File: config.mk
export PLATFORM = asap7
export DESIGN_NAME = march_bist_ctrl
export DESIGN_NICKNAME = d
export VERILOG_FILES = /design/src/rtl/bist_pkg.sv /design/src/rtl/bist_addr_gen.sv /design/src/rtl/march_bist_ctrl.sv
export SDC_FILE = /design/constraint.sdc
export NUM_CORES = 1
export LEC_CHECK = 0
export CAP_MARGIN = 20
export CORE_UTILIZATION = 40
export CORNER = BC
export DETAILED_ROUTE_END_ITERATION = 12
export DONT_BUFFER_PORTS = 1
export GPL_TIMING_DRIVEN = 0
export REMOVE_ABC_BUFFERS = 1
export SYNTH_ARGS = -nofsm -noshare
export SYNTH_HDL_FRONTEND = slang
export SYNTH_SLANG_ARGS = --single-unit
File: constraint.sdc
# times in ps, capacitances in fF
create_clock -name clk -period 460 [get_ports clk]
set_input_delay 92 -clock clk [delete_from_list [all_inputs] [get_ports clk]]
set_output_delay 92 -clock clk [all_outputs]
set_load 1 [all_outputs]
File: src/rtl/bist_pkg.sv
// Shared definitions for the March C- BIST controller: element table, op
// encoding and FSM states. Optional diagnostics are enabled by BIST_DIAG_EN.
package bist_pkg;

   localparam logic [2:0] M0 = 3'd0;
   localparam logic [2:0] M1 = 3'd1;
   localparam logic [2:0] M2 = 3'd2;
   localparam logic [2:0] M3 = 3'd3;
   localparam logic [2:0] M4 = 3'd4;
   localparam logic [2:0] M5 = 3'd5;
   localparam logic [2:0] MARCH_LAST = M5;

   typedef enum logic {OP_R = 1'b0, OP_W = 1'b1} op_e;

   typedef enum logic [1:0] {IDLE = 2'd0, RUN = 2'd1, DRAIN = 2'd2, DONE = 2'd3} state_e;

   typedef struct packed {
      logic down;
      logic two_ops;
      op_e  op0;
      logic val0;
      op_e  op1;
      logic val1;
   } elem_cfg_t;

   function automatic logic elem_is_down(input logic [2:0] e);
      return (e == M3) || (e == M4);
   endfunction

   function automatic elem_cfg_t elem_cfg(input logic [2:0] e);
      elem_cfg_t c;
      c.down = elem_is_down(e);
      case (e)
         M0:      begin c.two_ops = 1'b0; c.op0 = OP_W; c.val0 = 1'b0; c.op1 = OP_W; c.val1 = 1'b0; end
         M1, M3:  begin c.two_ops = 1'b1; c.op0 = OP_R; c.val0 = 1'b0; c.op1 = OP_W; c.val1 = 1'b1; end
         M2, M4:  begin c.two_ops = 1'b1; c.op0 = OP_R; c.val0 = 1'b1; c.op1 = OP_W; c.val1 = 1'b0; end
         default: begin c.two_ops = 1'b0; c.op0 = OP_R; c.val0 = 1'b0; c.op1 = OP_R; c.val1 = 1'b0; end
      endcase
      return c;
   endfunction

endpackage

File: src/rtl/bist_addr_gen.sv
// Up/down address counter for the March sequencer; load has priority over step
// and tc_o flags the last cell in the current direction.
module bist_addr_gen #(
   parameter int AWIDTH = 4
) (
   input  logic              clk_i,
   input  logic              rst_ni,
   input  logic              load_i,
   input  logic              load_max_i,
   input  logic              step_i,
   input  logic              down_i,
   output logic [AWIDTH-1:0] addr_o,
   output logic              tc_o
);

   logic [AWIDTH-1:0] addr_q, addr_d;

   always_comb begin
      addr_d = addr_q;
      if (load_i)
         addr_d = load_max_i ? {AWIDTH{1'b1}} : {AWIDTH{1'b0}};
      else if (step_i)
         addr_d = down_i ? addr_q - AWIDTH'(1) : addr_q + AWIDTH'(1);
   end

   always_ff @(posedge clk_i or negedge rst_ni) begin
      if (!rst_ni) addr_q <= '0;
      else         addr_q <= addr_d;
   end

   assign addr_o = addr_q;
   assign tc_o   = down_i ? (addr_q == {AWIDTH{1'b0}}) : (addr_q == {AWIDTH{1'b1}});

endmodule

File: src/rtl/march_bist_ctrl.sv
// March C- BIST controller: one RAM op per cycle, one-cycle delayed compare.
// Define BIST_DIAG_EN to build fail_elem/fail_addr/fail_cnt; otherwise they are 0.
module march_bist_ctrl
   import bist_pkg::*;
#(
   parameter int AWIDTH = 4
) (
   input  logic              clk,
   input  logic              reset,
   input  logic              start,
   output logic [AWIDTH-1:0] wr_addr,
   output logic [AWIDTH-1:0] rd_addr,
   output logic              data_in,
   output logic              we,
   output logic              re,
   input  logic              data_out,
   output logic              busy,
   output logic              done,
   output logic              pass,
   output logic [2:0]        fail_elem,
   output logic [AWIDTH-1:0] fail_addr,
   output logic [7:0]        fail_cnt
);

   state_e            state_q, state_d;
   logic [2:0]        elem_q, elem_d;
   logic              op_q, op_d;
   logic [AWIDTH-1:0] addr;
   logic              tc;
   logic              ag_load, ag_load_max, ag_step;
   elem_cfg_t         cfg;
   op_e               cur_op;
   logic              cur_val;
   logic              running, cell_done, last_op, start_ok;
   logic              cmp_vld_q, cmp_exp_q, mismatch;
   logic              mis_any_q, pass_q;

   assign cfg       = elem_cfg(elem_q);
   assign cur_op    = op_q ? cfg.op1  : cfg.op0;
   assign cur_val   = op_q ? cfg.val1 : cfg.val0;
   assign running   = (state_q == RUN);
   assign cell_done = !cfg.two_ops || op_q;
   assign last_op   = running && cell_done && tc && (elem_q == MARCH_LAST);
   assign start_ok  = start && ((state_q == IDLE) || (state_q == DONE));

   bist_addr_gen #(.AWIDTH(AWIDTH)) u_addr_gen (
      .clk_i      (clk),
      .rst_ni     (reset),
      .load_i     (ag_load),
      .load_max_i (ag_load_max),
      .step_i     (ag_step),
      .down_i     (cfg.down),
      .addr_o     (addr),
      .tc_o       (tc)
   );

   always_ff @(posedge clk or negedge reset) begin
      if (!reset) state_q <= IDLE;
      else        state_q <= state_d;
   end

   always_comb begin
      state_d = state_q;
      case (state_q)
         IDLE:    if (start)   state_d = RUN;
         RUN:     if (last_op) state_d = DRAIN;
         DRAIN:                state_d = DONE;
         DONE:    if (start)   state_d = RUN;
         default:              state_d = IDLE;
      endcase
   end

   always_comb begin
      we      = running && (cur_op == OP_W);
      re      = running && (cur_op == OP_R);
      wr_addr = we ? addr : '0;
      rd_addr = re ? addr : '0;
      data_in = we && cur_val;
      busy    = (state_q == RUN) || (state_q == DRAIN);
      done    = (state_q == DONE);
   end

   // Element/op/address sequencing; counters return to M0 @0 after the last op.
   always_comb begin
      elem_d      = elem_q;
      op_d        = op_q;
      ag_load     = 1'b0;
      ag_load_max = 1'b0;
      ag_step     = 1'b0;
      if (start_ok) begin
         elem_d  = M0;
         op_d    = 1'b0;
         ag_load = 1'b1;
      end else if (running) begin
         if (!cell_done) begin
            op_d = 1'b1;
         end else begin
            op_d = 1'b0;
            if (!tc) begin
               ag_step = 1'b1;
            end else if (elem_q == MARCH_LAST) begin
               elem_d  = M0;
               ag_load = 1'b1;
            end else begin
               elem_d      = elem_q + 3'd1;
               ag_load     = 1'b1;
               ag_load_max = elem_is_down(elem_q + 3'd1);
            end
         end
      end
   end

   always_ff @(posedge clk or negedge reset) begin
      if (!reset) begin
         elem_q <= M0;
         op_q   <= 1'b0;
      end else begin
         elem_q <= elem_d;
         op_q   <= op_d;
      end
   end

   // RAM data_out lags re by one cycle, so the expected bit is staged to match.
   assign mismatch = cmp_vld_q && (data_out != cmp_exp_q);

   always_ff @(posedge clk or negedge reset) begin
      if (!reset) begin
         cmp_vld_q <= 1'b0;
         cmp_exp_q <= 1'b0;
         mis_any_q <= 1'b0;
         pass_q    <= 1'b0;
      end else begin
         cmp_vld_q <= re;
         if (re) cmp_exp_q <= cur_val;
         if (start_ok) begin
            mis_any_q <= 1'b0;
            pass_q    <= 1'b0;
         end else begin
            if (mismatch) mis_any_q <= 1'b1;
            if (state_q == DRAIN) pass_q <= !(mis_any_q || mismatch);
         end
      end
   end

   assign pass = pass_q;

`ifdef BIST_DIAG_EN
   logic [2:0]        cmp_elem_q, fail_elem_q;
   logic [AWIDTH-1:0] cmp_addr_q, fail_addr_q;
   logic [7:0]        fail_cnt_q;

   always_ff @(posedge clk or negedge reset) begin
      if (!reset) begin
         cmp_elem_q  <= '0;
         cmp_addr_q  <= '0;
         fail_elem_q <= '0;
         fail_addr_q <= '0;
         fail_cnt_q  <= '0;
      end else begin
         if (re) begin
            cmp_elem_q <= elem_q;
            cmp_addr_q <= addr;
         end
         if (start_ok) begin
            fail_elem_q <= '0;
            fail_addr_q <= '0;
            fail_cnt_q  <= '0;
         end else if (mismatch) begin
            if (!mis_any_q) begin
               fail_elem_q <= cmp_elem_q;
               fail_addr_q <= cmp_addr_q;
            end
            if (fail_cnt_q != 8'hFF) fail_cnt_q <= fail_cnt_q + 8'd1;
         end
      end
   end

   assign fail_elem = fail_elem_q;
   assign fail_addr = fail_addr_q;
   assign fail_cnt  = fail_cnt_q;
`else
   assign fail_elem = '0;
   assign fail_addr = '0;
   assign fail_cnt  = '0;
`endif

endmodule

==> summary.txt <==
run status - completed
number of global-route vias before repair - 966
Overall Power - 0.388 mW
Cell Rows - 22
M2 Wirelength - 92 um
count of instances resized after the clock tree is built - 0
Final nets - 140
post-detail-place hpwl - 219 um
buffer and inverter count on the worst path - 0
Die Outline Area - 67.5 um^2
die outline width - 8.22 um
flip-flop cell with the highest count after synthesis - DFFASRHQNx1
cell accounting for the most synthesized area - DFFASRHQNx1
crit path DAT - 190 ps
largest net degree at the start of global routing - 15
kind of end point of the critical path - output port
cts bufs inserted - 3
actual transition at the worst max-transition pin - 54.5 ps
Final Hold Slack - 40.0 ps
synthesis-to-layout area growth - 7.83%
startpoint-to-endpoint class of the critical path - reg2out
final clock period utilization by the worst path - 61.2%
biggest cell delay along the critical path - 63 ps
drt via density - 5.50
normalized max-slew margin - 83.0%
CP startpoint kind - flop
Clock Path Buffers - 2
final worst clock skew - 2.37 ps
flop and latch count out of synthesis - 14
port buffer count - 0
yosys warns - 1
DRC - 0
hold violation count in the final report - 0
total M4 wirelength after detailed routing - 21 um
power per cell area - 23200 nW/um^2
Crit-path slowest cell - DFFASRHQNx1
clock latency at the later pin of the worst-skew pair - 31 ps
total grt overflow - 0
Area contributors post-synth - DFFASRHQNx1 (34%), BUFx2 (7.1%), NOR2x1 (6.2%)
number of maximum-capacitance constraint violations - 0
IR drop worst, VDD - 0.00449 V
family with the most delay on the worst path - simple AND/OR/NAND/NOR gates
Critical R2R Launch - elem_q[2]$_DFFE_PN0P_
clock sinks - 14
setup slack after placement - 214 ps
number of unique standard cell types used by synthesis - 31
synthesized instance count - 123
count of buffers added by post-CTS timing repair for setup - 0
maximum fanout along the worst path - 6
total via count after detailed routing - 979
critical path startpoint - elem_q[1]$_DFFE_PN0P_
I/O pin count - 33
share of final-layout standard cells stronger than drive strength 1 - 23.1%
first-pass GRT wire length - 422 um
global-route total usage across every layer - 4.92%
sum of negative setup slack - 0 ps
final-report setup violation count - 0
antenna cells - 0
Post-Syn Area per Cell - 0.126 um^2
most common cell in the synthesized netlist - BUFx2
First-pass DRT Iterations - 3
CTS tree - built
required time worst endpoint - 368 ps
static leakage - 8.45 nW
maximum clock frequency - 3550 MHz
Vert. Die Dim - 8.22 um
final wirelength - 255 um
critical path cell sequence - NAND2x2 > MAJx2 > OR3x1 > NOR2x1
routability-driven placement congestion ratio - 0.477
H-tree level count - 1
share of Yosys cell area claimed by the top area cell type - 34.3%
1st-iter DRT viols - 12
synthesized cell area - 15.5 um^2
most frequent cells after synthesis - BUFx2 (15), DFFASRHQNx1 (14), INVx1 (12)
final worst slack - 178 ps
clock tree root driver cell - BUFx2
Final Slew Violations - 0
part of the Yosys area used for sequential elements - 34.3%
Floorplan Core Area - 36.6 um^2
setup repair after global routing missed its margin - no
hold-fix buffers at CTS - 0
clock-pin slew of the registers on the worst-case setup and hold paths - 19 ps
Min-Delay Path Class - in2async
initial core utilization - 42.3%
share of flip-flops with an asynchronous set or reset after synthesis - 100%
post-detailed-route wirelength per cell - 1.43 um
Tmin final - 282 ps
antenna-violating nets left - 0
sum of M3 wire segment lengths after detailed routing - 122 um
==> layout by cell type, fill, tap and decap left out <==
master,n
AND2x2,4
AND3x1,8
AND4x1,4
AO21x1,2
AOI211x1,1
AOI21x1,3
AOI22x1,4
BUFx2,3
BUFx8,1
DFFASRHQNx1,14
FAx1,1
INVx1,12
INVx2,2
INVx4,1
MAJx2,1
NAND2x1,4
NAND2x2,1
NOR2x1,11
NOR2x2,1
OA211x2,1
OA21x2,9
OR2x2,1
OR3x1,8
OR3x2,1
OR5x1,1
TIEHIx1,14
TIELOx1,15
XNOR2x1,1
XNOR2x2,2
XOR2x2,3
==> sequential cells by signal, indices dropped and copies added, names as in the netlist <==
| name | count |
|---|---|
| mis_any_q | 1 |
| u_addr_gen.addr_o | 4 |
| op_q | 1 |
| cmp_exp_q | 1 |
| elem_q | 3 |
| state_q | 2 |
| pass | 1 |
| cmp_vld_q | 1 |
==> path summary, 6_finish.rpt <==
kind	depth (start not counted)	end	slack, ps
worst max register to register	8	u_addr_gen.addr_o[2]$_DFFE_PN0P_	214
max in group asynchronous	0	state_q[1]$_DFFE_PN0P_	408
worst min register to register	1	u_addr_gen.addr_o[1]$_DFFE_PN0P_	47
worst min-delay path	0	u_addr_gen.addr_o[2]$_DFFE_PN0P_	40
min in group clk	1	u_addr_gen.addr_o[1]$_DFFE_PN0P_	47
worst max-delay path	4	wr_addr[1]	178
==> metrics by stage <==
stage               area [um^2]  std cells  util [%]
floorplan                  15.0        130         -
global placement           16.3        174      44.5
detailed placement         16.3        174      44.5
CTS                        16.7        178      45.6
global route               16.7        178      45.6
finish                     16.7        178      45.6
==> final cells by class <==
type	instances	area [um^2]
clock buffers	4	0.394
fillers	212	19.9
inverters	15	0.729
multi-input cells	72	7.70
flip-flops and latches	14	5.31
well taps	44	1.28
tie cells	29	1.27
==> report_power, final <==
part / leakage [nW] / internal (mW) / switching, mW / total (mW)
sequential: 1.63 / 0.0749 / 0.0318 / 0.107
combinational: 6.54 / 0.121 / 0.126 / 0.248
clock: 0.283 / 0.0185 / 0.0149 / 0.0335
==> cell families (layout without fill, tap and decap cells) <==
kind of cell,after synthesis,in the layout,share of synthesized area (%)
AOI/OAI and AO/OA,20,20,15.0
buffers and inverters,35,19,15.4
and+or+nand+nor,44,44,26.3
adders and majority gates,2,2,2.17
other,2,29,0.566
DFF,14,14,34.3
xor gates and xnor gates,6,6,6.31
==> routing by layer <==
| layer | global-route usage, % | vias to the layer above | part of all wire [%] |
|---|---|---|---|
| M1 | - | 376 | - |
| M7 | 0 | - | 0 |
| M6 | 0 | 0 | 0 |
| M5 | 3.22 | 0 | 7.1 |
| M4 | 1.72 | 20 | 8.2 |
| M2 | 9.70 | 532 | 36 |
| M3 | 9.68 | 51 | 48 |
(Power assumes the default switching activity.)
